`config.mk`:
```
export PLATFORM = asap7
export DESIGN_NAME = pipeline_hazard_ctrl
export DESIGN_NICKNAME = d
export VERILOG_FILES = /design/src/rtl/pipeline_hazard_ctrl.sv
export SDC_FILE = /design/constraint.sdc
export NUM_CORES = 1
export LEC_CHECK = 0
export BUFFER_PORTS_ARGS = -buffer_cell BUFx2_ASAP7_75t_R
export CORE_MARGIN = 1
export CORE_UTILIZATION = 50
export CORNER = TC
export DETAILED_ROUTE_END_ITERATION = 8
export PLACE_DENSITY = 0.79
export RECOVER_POWER = 50
export SLEW_MARGIN = 20
export SYNTH_ARGS = -nofsm -noshare
export SYNTH_HDL_FRONTEND = slang
export SYNTH_SLANG_ARGS = --single-unit
export TNS_END_PERCENT = 30
```
`constraint.sdc`:
```
# times in ps, capacitances in fF
create_clock -name Clk -period 250 [get_ports Clk]
set_input_delay 0 -clock Clk [delete_from_list [all_inputs] [get_ports Clk]]
set_output_delay 0 -clock Clk [all_outputs]
set_load 1 [all_outputs]
```
`src/rtl/pipeline_hazard_ctrl.sv`:
```
// pipeline_hazard_ctrl: stall/redirect controller for the 5-stage pipeline.
// It detects load-use hazards and multi-cycle mul/div occupancy, and gates the
// branch and jump redirects that ID resolves.
// Latency: all hazard and redirect outputs are combinational from the ID/EX
// fields in the same cycle. MdBusy is registered (FSM state).
// Backpressure: Stall freezes PC and IF/ID. The ID instruction is held, so any
// suppressed redirect reasserts on the first non-stalled cycle.
// Ports: Clk/Reset_n (async active-low); ID operand fields IdRs/IdRt with use
// flags; EX load info ExMemRead/ExRt; IdMulDiv/IdBranchTaken/IdJump from ID.
// Outputs: Stall, Branch, Jump, ExBubble and MdBusy.
// Optional: define HAZARD_PERF_CNT_EN to add 32-bit saturating counters
// StallCycles, LoadUseEvents and RedirectCount.
module pipeline_hazard_ctrl #(
  parameter int MULDIV_CYCLES = 8,
  parameter int CNT_W         = 8
) (
  input  logic       Clk,
  input  logic       Reset_n,
  input  logic [4:0] IdRs,
  input  logic [4:0] IdRt,
  input  logic       IdUsesRs,
  input  logic       IdUsesRt,
  input  logic       ExMemRead,
  input  logic [4:0] ExRt,
  input  logic       IdMulDiv,
  input  logic       IdBranchTaken,
  input  logic       IdJump,
  output logic       Stall,
  output logic       Branch,
  output logic       Jump,
  output logic       ExBubble,
  output logic       MdBusy
`ifdef HAZARD_PERF_CNT_EN
  ,
  output logic [31:0] StallCycles,
  output logic [31:0] LoadUseEvents,
  output logic [31:0] RedirectCount
`endif
);

  typedef enum logic {RUN = 1'b0, MD_WAIT = 1'b1} state_t;

  localparam logic [CNT_W-1:0] MD_LOAD = CNT_W'(MULDIV_CYCLES - 1);
  localparam logic [CNT_W-1:0] CNT_ONE = CNT_W'(1);

  state_t           state_q;
  logic [CNT_W-1:0] cnt_q;

  logic load_use;
  logic md_hazard;
  logic stall_int;

  // Register 0 is hardwired, so a load targeting it never creates a hazard.
  assign load_use = ExMemRead && (ExRt != 5'd0) &&
                    ((IdUsesRs && (IdRs == ExRt)) || (IdUsesRt && (IdRt == ExRt)));

  // While the unit is busy, anything reading a register or issuing another
  // mul/div waits. Register-free instructions slip through.
  assign md_hazard = (state_q == MD_WAIT) && (IdMulDiv || IdUsesRs || IdUsesRt);

  // Outputs are forced low while reset is held, regardless of the inputs.
  assign stall_int = Reset_n && (load_use || md_hazard);
  assign Stall     = stall_int;
  assign ExBubble  = stall_int;
  assign Branch    = Reset_n && IdBranchTaken && !stall_int;
  // Branch takes priority when both redirects are asserted.
  assign Jump      = Reset_n && IdJump && !stall_int && !IdBranchTaken;
  assign MdBusy    = (state_q == MD_WAIT);

  // Counter is loaded with MULDIV_CYCLES-1 on issue and the FSM leaves MD_WAIT
  // on the edge where it reads 1, giving MULDIV_CYCLES-1 busy cycles. The
  // counter is held at 0 in RUN.
  always_ff @(posedge Clk or negedge Reset_n) begin
    if (!Reset_n) begin
      state_q <= RUN;
      cnt_q   <= '0;
    end else begin
      case (state_q)
        RUN: begin
          if (IdMulDiv && !stall_int) begin
            state_q <= MD_WAIT;
            cnt_q   <= MD_LOAD;
          end else begin
            cnt_q   <= '0;
          end
        end
        MD_WAIT: begin
          if (cnt_q <= CNT_ONE) begin
            state_q <= RUN;
            cnt_q   <= '0;
          end else begin
            cnt_q   <= cnt_q - CNT_ONE;
          end
        end
        default: begin
          state_q <= RUN;
          cnt_q   <= '0;
        end
      endcase
    end
  end

`ifdef HAZARD_PERF_CNT_EN
  logic        load_use_q;
  logic [31:0] stall_cycles_q;
  logic [31:0] load_use_events_q;
  logic [31:0] redirect_count_q;

  function automatic logic [31:0] sat_inc(input logic [31:0] v);
    return (v == 32'hFFFF_FFFF) ? v : v + 32'd1;
  endfunction

  always_ff @(posedge Clk or negedge Reset_n) begin
    if (!Reset_n) begin
      load_use_q        <= 1'b0;
      stall_cycles_q    <= '0;
      load_use_events_q <= '0;
      redirect_count_q  <= '0;
    end else begin
      load_use_q <= load_use;
      if (stall_int)
        stall_cycles_q <= sat_inc(stall_cycles_q);
      // Count rising edges of the load-use hazard only.
      if (load_use && !load_use_q)
        load_use_events_q <= sat_inc(load_use_events_q);
      if (Branch || Jump)
        redirect_count_q <= sat_inc(redirect_count_q);
    end
  end

  assign StallCycles   = stall_cycles_q;
  assign LoadUseEvents = load_use_events_q;
  assign RedirectCount = redirect_count_q;
`endif

endmodule

```
==> results.py, run 1 <==
metrics = {
    "logic_synthesis": {
        "yosys.area_share.simple_pct": 22.0,
        "yosys.area.top_type_share_pct": 31.7,
        "yosysWarnings": 1,
        "synth_most_common_cell": "XNOR2x2_ASAP7_75t_R",
        "synth_adder_area_share_pct": 0,
        "netlist_area_sq_um": 10.8,
        "netlist_instances": 71,
        "mean_cell_area_of_the_mapped_netlist_sq_um": 0.152,
        "yosysTopAreaCell": "DFFASRHQNx1_ASAP7_75t_R",
        "synth_seq_area_share_pct": 31.7,
        "synth_commonest_cells": "XNOR2x2_ASAP7_75t_R, DFFASRHQNx1_ASAP7_75t_R, OA21x2_ASAP7_75t_R",
        "synth-seq-cells": 9,
        "postSynth.topFlopCell": "DFFASRHQNx1_ASAP7_75t_R",
        "yosys.area_share.xor_xnor_pct": 19.4,
        "post_synth_main_area_contributors": "DFFASRHQNx1_ASAP7_75t_R, XNOR2x2_ASAP7_75t_R, OA21x2_ASAP7_75t_R",
        "main_combinational_cell_family_by_area_after_synthesis": "compound AO/OA/AOI/OAI gates",
        "synth_cell_type_count": 27,
        "async_flop_share_pct": 100,
        "compound_gate_fraction_of_synth_area_pct": 23.7,
    },
    "global_routing": {
        "largest_net_degree_at_the_start_of_global_routing": 11,
        "grt_pass1_vias": 864,
        "first_pass_grt_wire_length_um": 360,
        "grt_remaining_overflow": 0,
        "global_route.usage.total_pct": 6.62,
    },
    "clock_tree": {
        "root_buffer": "BUFx2_ASAP7_75t_R",
        "cts_setup_buffers": 0,
        "cts.path.max_buffers": 2,
        "cts.sinks": 9,
        "clkTransAtPathRegs_ps": 18,
        "cts_tree": "done",
        "cts_buffers": 3,
        "hold_buffers": 3,
        "worstSkewPairLatency_ps": 39,
        "ctsHtreeMaxLevel": 1,
        "ctsResizeCount": 0,
    },
    "sta": {
        "grt_setup_unrepaired": "false",
        "setup_viol": 0,
        "hold_violations": 0,
        "timing.max_slew.rel_slack_pct": 79.2,
        "report.final.slew_viol_count": 0,
        "fin_skew_ps": 2.75,
        "fmaxAchievable_mhz": 4420,
        "totalNegativeSetupSlack_ps": 0,
        "fin_crit_sh_pct": 90.5,
        "final_period_minus_worst_setup_slack_ps": 226,
        "worstMarginPinSlew_ps": 66.6,
    },
    "critical_path": {
        "worst_setup_path_end_kind": "flip-flop",
        "worstSetupStartpointType": "flip-flop",
        "worstPathMaxFanout": 10,
        "arrival_ps": 248,
        "crit_chain": "AND5x2, AOI21x1, AO211x2, OA21x2",
        "critical_path.max_stage_delay_ps": 74,
        "critical_path_required_ps": 272,
        "cpMaxStageDelayCell": "DFFASRHQNx1_ASAP7_75t_R",
        "setup.worst_path.class": "reg2reg",
    },
    "route": {
        "routed_wl_per_cell_um": 1.45,
        "route.detailed.vias_per_inst": 5.77,
        "routed_wirelength_um": 209,
        "antenna_violating_nets_post_route": 0,
        "dr.pass1.iters": 2,
        "drc": 0,
        "drt_iter0_drc": 7,
        "dr_total_vias": 831,
    },
    "floorplan": {
        "placementRows": 16,
        "num_io_pins": 28,
        "initial_core_util_pct": 54.3,
        "fp.dieH_um": 6.64,
        "fp.coreArea_sq_um": 19.8,
        "die_w_um": 6.64,
        "floorplan.die_area_sq_um": 44.1,
    },
    "finish": {
        "drive_above_1_share_pct": 59.8,
        "ff_latch_area_sq_um": 3.41,
        "area.growth.synth_to_final_pct": 34.3,
        "stdcell_count": 144,
        "finish.net_count": 136,
        "layout.filler_cells": 111,
        "multi_input_area_sq_um": 7.00,
        "num_antenna_cells": 0,
    },
    "run_status": {
        "status": "completed",
    },
    "place": {
        "hpwlAfterDp_um": 184,
        "numPortBuffers": 27,
        "post-place-cells": 137,
        "gp_congestion": 0.479,
    },
    "pwr": {
        "static-leakage-power_nw": 9.42,
        "p_per_area_nw_per_um2": 18000,
        "total_power_of_the_final_layout_mw": 0.260,
        "ir_drop_v": 0.00757,
    },
    "hold_path": {
        "tightest_hold_check_type": "in2reg",
    },
    "flow_run": {
        "max-cap-violations": 0,
    },
}
[routing by layer]
metal | GRT usage [%] | wire length, um | part of all wire (%) | vias to the layer above
M2 | 11.0 | 67 | 32 | 432
M4 | 2.75 | 14 | 6.7 | 25
M7 | 0 | 0 | 0 | -
M5 | 4.62 | 20 | 9.6 | 0
M6 | 0 | 0 | 0 | 0
M1 | - | - | - | 328
M3 | 14.1 | 107 | 51 | 46
[power breakdown]
group	internal [mW]	switching, mW	leakage (nW)
Combinational	0.0900	0.0655	7.72
Sequential	0.0552	0.0183	1.43
Clock	0.0161	0.0145	0.273
[placed cells by master, fill, tap and decap left out, types with 2 or more instances in the layout]
| cell | n |
|---|---|
| OA21x2_ASAP7_75t_R | 9 |
| TIEHIx1_ASAP7_75t_R | 9 |
| AO21x1_ASAP7_75t_R | 3 |
| AND2x2_ASAP7_75t_R | 6 |
| AO22x1_ASAP7_75t_R | 2 |
| AND4x1_ASAP7_75t_R | 3 |
| BUFx2_ASAP7_75t_R | 34 |
| OR3x1_ASAP7_75t_R | 3 |
| AOI211x1_ASAP7_75t_R | 2 |
| INVx1_ASAP7_75t_R | 2 |
| DFFASRHQNx1_ASAP7_75t_R | 9 |
| AOI21x1_ASAP7_75t_R | 2 |
| NOR2x1_ASAP7_75t_R | 2 |
| AND3x1_ASAP7_75t_R | 2 |
| XNOR2x2_ASAP7_75t_R | 12 |
[layout make-up]
type                       instances  area share (%)
tap                               32            6.46
tie                                9            2.72
clock buffer                       4            2.02
inverter                           3            1.01
timing repair buffer              31            15.7
sequential                         9            23.6
multi-input combinational         56            48.4
[through the flow]
| step | area (sq um) | worst slack [ps] | hold WS, ps | util [%] |
|---|---|---|---|---|
| finish | 14.4 | 23.8 | 3.31 | 72.9 |
| global placement | 13.9 | 30.7 | 5.50 | 70.3 |
| CTS | 14.4 | 24.3 | 2.80 | 72.9 |
| detailed placement | 13.9 | 27.5 | 5.45 | 70.3 |
| floorplan | 11.1 | 37.2 | -21.2 | - |
| global route | 14.4 | 19.8 | 1.87 | 72.9 |
[worst max-delay path: cells and delay by family, from the launching register on]
family             cells  cell delay (ps)
and+or+nand+nor        1               43
AOI/OAI and AO/OA      3               91
DFF                    1               74
[worst paths after layout]
check	start	endpoint	slack, ps	cells after the start
max	cnt_q[3]	cnt_q[0]	24	4
min in group asynchronous	Reset_n	MdBusy	12	4
max reg2reg	cnt_q[3]	cnt_q[0]	24	4
min	IdMulDiv	MdBusy	3	3
max in group asynchronous	Reset_n	cnt_q[3]	218	4
min reg2reg	cnt_q[7]	cnt_q[7]	63	1
[cell families after synthesis]
group	count (synthesis)
compound gates	21
xor+xnor	13
buf+inv	5
flops	9
other cells	1
simple gates	22
[flip-flops by register name (all words and copies together) (netlist names)]
signal / flops
MdBusy: 1
cnt_q: 8
No activity file was read; power rests on OpenSTA's default activity.
==> run 2: changes to the inputs <==
- PLACE_DENSITY: 0.79 -> 0.88
==> run 2 against run 1 <==
  * First-iteration DRC count grew 71%
  * Critical path depth stayed put
  * Total power down 0.54%
  * Die area unchanged
  * Critical path type unchanged
  * Highest routed layer unchanged
==> results.py, run 2 (synthesis gave the netlist of run 1 again) <==
metrics = {
    "run_status": {
        "status": "completed",
    },
    "critical_path": {
        "critical-path-top-delay-family": "compound AO/OA/AOI/OAI gates",
        "r2r-start": "cnt_q[3]",
        "critical_path.max_stage_delay_ps": 74,
        "setup.worst_path.class": "reg2reg",
        "worst_setup_path_end_kind": "flip-flop",
        "arrival_ps": 249,
        "critical_path_required_ps": 271,
        "crit_chain": "AND5x2, AOI21x1, AO211x2, OA21x2",
        "path_buf_inv": 0,
        "worstSetupStartpointType": "flip-flop",
        "critPathLaunch": "cnt_q[3]",
        "worstPathMaxFanout": 10,
        "cpMaxStageDelayCell": "DFFASRHQNx1_ASAP7_75t_R",
    },
    "place": {
        "numPortBuffers": 27,
        "placed_area_sq_um": 13.9,
        "hpwlAfterDp_um": 175,
        "gp_congestion": 0.488,
    },
    "sta": {
        "report.final.slew_viol_count": 0,
        "setup_viol": 0,
        "grt_setup_unrepaired": "false",
        "final_period_minus_worst_setup_slack_ps": 228,
        "worst_hold_slack_ps": 3.89,
        "fin_crit_sh_pct": 91.1,
        "totalNegativeSetupSlack_ps": 0,
        "timing.max_slew.rel_slack_pct": 79.1,
        "worstMarginPinSlew_ps": 67.0,
        "fin_skew_ps": 2.22,
        "hold_violations": 0,
        "fmaxAchievable_mhz": 4390,
    },
    "pwr": {
        "total_power_of_the_final_layout_mw": 0.258,
        "ir_drop_v": 0.00861,
        "p_per_area_nw_per_um2": 17900,
        "static-leakage-power_nw": 9.42,
    },
    "clock_tree": {
        "ctsHtreeMaxLevel": 1,
        "ctsResizeCount": 0,
        "cts.path.max_buffers": 2,
        "cts_tree": "done",
        "clkTransAtPathRegs_ps": 17,
        "cts_buffers": 3,
        "root_buffer": "BUFx2_ASAP7_75t_R",
        "worstSkewPairLatency_ps": 38,
        "cts.sinks": 9,
    },
    "route": {
        "route.detailed.vias_per_inst": 5.74,
        "routed_wirelength_um": 211,
        "antenna_violating_nets_post_route": 0,
        "dr_total_vias": 826,
        "drc": 0,
        "drt_iter0_drc": 12,
        "routed_wl_per_cell_um": 1.47,
        "dr.pass1.iters": 2,
    },
    "floorplan": {
        "floorplan.die_area_sq_um": 44.1,
        "initial_core_util_pct": 54.3,
        "die_w_um": 6.64,
        "num_io_pins": 28,
        "fp.dieH_um": 6.64,
        "fp.coreArea_sq_um": 19.8,
        "placementRows": 16,
    },
    "finish": {
        "layout.filler_cells": 120,
        "finish.net_count": 136,
        "leading_cell_type_in_the_layout_fill_and_taps_excluded": "BUFx2_ASAP7_75t_R",
        "area.growth.synth_to_final_pct": 34.3,
        "register_name_with_the_most_flops": "cnt_q",
        "final_design_area_no_fill_sq_um": 14.4,
        "drive_above_1_share_pct": 59.8,
        "layout.cells.most_common_list": "BUFx2_ASAP7_75t_R, XNOR2x2_ASAP7_75t_R, DFFASRHQNx1_ASAP7_75t_R, TIEHIx1_ASAP7_75t_R, OA21x2_ASAP7_75t_R",
        "largest_register_ff_count": 8,
        "layout.core_utilization_pct": 72.9,
        "num_antenna_cells": 0,
    },
    "global_routing": {
        "grt_remaining_overflow": 0,
        "first_pass_grt_wire_length_um": 352,
        "global_route.usage.total_pct": 6.47,
        "largest_net_degree_at_the_start_of_global_routing": 11,
        "grt_pass1_vias": 855,
    },
    "hold_path": {
        "tightest_hold_check_type": "in2reg",
        "timing.hold.worst.start": "IdMulDiv",
    },
    "flow_run": {
        "max-cap-violations": 0,
    },
}
==> run 2: power by group <==
part | switching (mW) | leakage (nW) | internal [mW]
combinational | 0.0646 | 7.72 | 0.0900
sequential | 0.0183 | 1.43 | 0.0552
clock | 0.0141 | 0.273 | 0.0161
total | 0.0970 | 9.42 | 0.161
==> run 2: cell type report <==
class / count / area, sq um / share of cell area (%)
repair buffers: 31 / 2.27 / 15.7
multi-input cells: 56 / 7.00 / 48.4
clock buffers: 4 / 0.292 / 2.02
inverters: 3 / 0.146 / 1.01
tie cells: 9 / 0.394 / 2.72
flip-flops and latches: 9 / 3.41 / 23.6
well taps: 32 / 0.933 / 6.46
==> run 2: stage by stage <==
| stage | worst slack [ps] | cells |
|---|---|---|
| after global routing | 18.3 | 144 |
| after floorplan | 37.2 | 79 |
| after global placement | 30.7 | 137 |
| after CTS | 22.5 | 144 |
| final | 22.3 | 144 |
| after detailed placement | 25.8 | 137 |
==> run 2: metal layers <==
metal / vias to the layer above / wire length (um) / GRT usage (%)
M1: 328 / - / -
M2: 431 / 72 / 12.6
M3: 43 / 100 / 12.5
M4: 24 / 17 / 2.94
M5: 0 / 20 / 4.02
M6: 0 / 0 / 0
M7: - / 0 / 0
==> run 2: final timing paths <==
kind,to,slack [ps],cells past startpoint
max,cnt_q[0],22,4
min,cnt_q[1],4,3
max reg2reg,cnt_q[0],22,4
min reg2reg,cnt_q[7],60,1
max in group asynchronous,cnt_q[2],217,4
min in group asynchronous,cnt_q[1],14,4
==> run 2: repair_timing <==
action	in CTS	in global routing
hold buffers	3	0
hold endpoints to repair	9	0
setup buffers	0	0
==> run 2: worst reg2reg max path: cells and delay by family (launching register included) <==
kind | cells | stage delay [ps]
AOI/OAI and AO/OA | 3 | 93
DFF | 1 | 74
and+or+nand+nor | 1 | 44
==> run 3: changes to the inputs <==
- BUFFER_PORTS_ARGS: -buffer_cell BUFx2_ASAP7_75t_R -> unset
- CORE_UTILIZATION: 50 -> 60
- DONT_BUFFER_PORTS: unset -> 1
- PLACE_DENSITY: 0.88 -> 0.78
- clock period: 250 -> 280 ps (I/O delays scaled with it)
==> run 3 against run 2 <==
  * Combinational power shrank 17%
  * Utilization grew 2.5 points
  * Global-route usage up 0.99 points
  * Final area is 12% lower
  * Routed wire length is 7.1% lower
  * Total power shrank 15%
  * Die area fell by 12%
  * Worst hold slack improved by 7.3 ps
  * Clock-buffer cell count unchanged
  * Critical path depth is 1 higher
  * Clock skew increased by 0.077 ps
  * Critical path type is now reg2out
  * Critical endpoint is now Jump
  * Largest cell class unchanged
  * Largest power group unchanged
==> results.py, run 3 (synthesis gave the netlist of run 1 again) <==
metrics = {
    "sta": {
        "grt_setup_unrepaired": "false",
        "setup_viol": 0,
        "fmaxAchievable_mhz": 4310,
        "totalNegativeSetupSlack_ps": 0,
        "fin_crit_sh_pct": 82.9,
        "worstMarginPinSlew_ps": 66.1,
        "fin_skew_ps": 2.30,
        "setup_ws_final_ps": 48.0,
        "timing.max_slew.rel_slack_pct": 79.3,
        "hold_violations": 0,
        "final_period_minus_worst_setup_slack_ps": 232,
        "report.final.slew_viol_count": 0,
    },
    "global_routing": {
        "grt_remaining_overflow": 0,
        "grt_pass1_vias": 800,
        "global_route.usage.total_pct": 7.46,
        "first_pass_grt_wire_length_um": 334,
        "largest_net_degree_at_the_start_of_global_routing": 11,
    },
    "finish": {
        "drive_above_1_share_pct": 49.4,
        "ff_latch_area_sq_um": 3.41,
        "area.growth.synth_to_final_pct": 18.0,
        "finish.net_count": 113,
        "num_antenna_cells": 0,
        "register_name_with_the_most_flops": "cnt_q",
        "layout.filler_cells": 78,
        "layout.cells.most_common_list": "XNOR2x2_ASAP7_75t_R, BUFx2_ASAP7_75t_R, DFFASRHQNx1_ASAP7_75t_R, TIEHIx1_ASAP7_75t_R, OA21x2_ASAP7_75t_R",
        "multi_input_area_sq_um": 7.00,
        "largest_register_ff_count": 8,
    },
    "clock_tree": {
        "worstSkewPairLatency_ps": 39,
        "clkTransAtPathRegs_ps": 18,
        "root_buffer": "BUFx2_ASAP7_75t_R",
        "cts_tree": "done",
        "cts.sinks": 9,
        "cts_buffers": 3,
        "cts.path.max_buffers": 2,
        "ctsHtreeMaxLevel": 1,
        "cts_setup_buffers": 0,
        "ctsResizeCount": 0,
        "hold_buffers": 6,
    },
    "route": {
        "dr.pass1.iters": 2,
        "dr_total_vias": 751,
        "routed_wl_per_cell_um": 1.65,
        "routed_wirelength_um": 196,
        "route.detailed.vias_per_inst": 6.31,
        "routedLengthm2_um": 62,
        "drt_iter0_drc": 21,
        "m3_length_um": 92,
        "m4_wirelength_um": 23,
        "drc": 0,
        "antenna_violating_nets_post_route": 0,
    },
    "pwr": {
        "ir_drop_v": 0.00639,
        "static-leakage-power_nw": 7.70,
        "p_per_area_nw_per_um2": 17300,
    },
    "place": {
        "numPortBuffers": 0,
        "gp_congestion": 0.527,
        "hpwlAfterDp_um": 151,
        "post-place-ws_ps": 58.1,
    },
    "floorplan": {
        "placementRows": 15,
        "num_io_pins": 28,
        "fp.dieH_um": 6.23,
        "floorplan.die_area_sq_um": 38.9,
        "die_w_um": 6.23,
        "fp.coreArea_sq_um": 16.8,
        "initial_core_util_pct": 63.9,
    },
    "critical_path": {
        "rrSetupSlack_ps": 54,
        "worst_setup_path_end_kind": "output pin",
        "worst_r2r_path_depth": 4,
        "critical_path_required_ps": 280,
        "setup.worst_path.class": "reg2out",
        "critical_path.reg2reg.endpoint": "cnt_q[0]",
        "r2r-start": "cnt_q[3]",
        "worstSetupStartpointType": "flip-flop",
        "worstPathMaxFanout": 7,
        "arrival_ps": 232,
    },
    "flow_run": {
        "max-cap-violations": 0,
    },
    "hold_path": {
        "min_delay_path_depth": 3,
        "timing.hold.worst.start": "IdUsesRs",
        "tightest_hold_check_type": "in2reg",
        "min_delay_worst_endpoint": "MdBusy",
    },
    "run_status": {
        "status": "completed",
    },
}
## run 3: changes by cell type in the layout (fill, tap and decap cells not counted), sizes merged
cell  delta
BUF     -23
## run 3: report_power, final
part / switching, mW / total [mW] / internal, mW / leakage, nW
combinational: 0.0554 / 0.128 / 0.0721 / 5.99
clock: 0.0131 / 0.0275 / 0.0144 / 0.273
sequential: 0.0149 / 0.0642 / 0.0493 / 1.43
total: 0.0834 / 0.219 / 0.136 / 7.70
## run 3: how the worst max path moves through the flow
stage / to / from / slack, ps / cells past startpoint
finish: Jump / MdBusy / 48 / 5
global route: Jump / MdBusy / 41 / 5
CTS: cnt_q[0] / cnt_q[3] / 54 / 4
detailed placement: cnt_q[0] / cnt_q[3] / 58 / 4
global placement: cnt_q[0] / cnt_q[3] / 61 / 4
floorplan: cnt_q[0] / cnt_q[3] / 67 / 4
## run 3: worst max-delay path, stage by stage, from the launching register on
cell and delay (ps):
DFFASRHQNx1_ASAP7_75t_R 65, BUFx2_ASAP7_75t_R 35, INVx2_ASAP7_75t_R 14, NAND2x1_ASAP7_75t_R 22
AND4x1_ASAP7_75t_R 33, OA21x2_ASAP7_75t_R 23
## run 3: final cells by class
cell class,instances,share of cell area (%)
Multi-Input combinational cell,56,55.1
Timing Repair Buffer,8,4.59
Tie cell,9,3.10
Tap cell,30,6.89
Inverter,3,1.15
Sequential cell,9,26.9
Clock buffer,4,2.30
## run 3: per-stage QoR
step	cells	area (sq um)	util (%)	power [mW]	hold WS [ps]
6_report	119	12.7	75.4	0.219	11.2
5_1_grt	119	12.7	75.4	0.227	11.5
4_1_cts	118	12.6	75.1	0.219	0.183
3_5_place_dp	108	11.9	70.7	0.189	-20.9
3_3_place_gp	108	11.9	70.7	0.188	-20.9
2_1_floorplan	79	11.1	-	0.181	-21.2
## run 3: metal layers
layer,GRT usage [%],part of all wire [%],vias to the layer above
M4,4.52,12,22
M1,-,-,282
M5,5.23,9.2,0
M2,14.0,32,391
M7,0,0,-
M3,13.5,47,56
M6,0,0,0
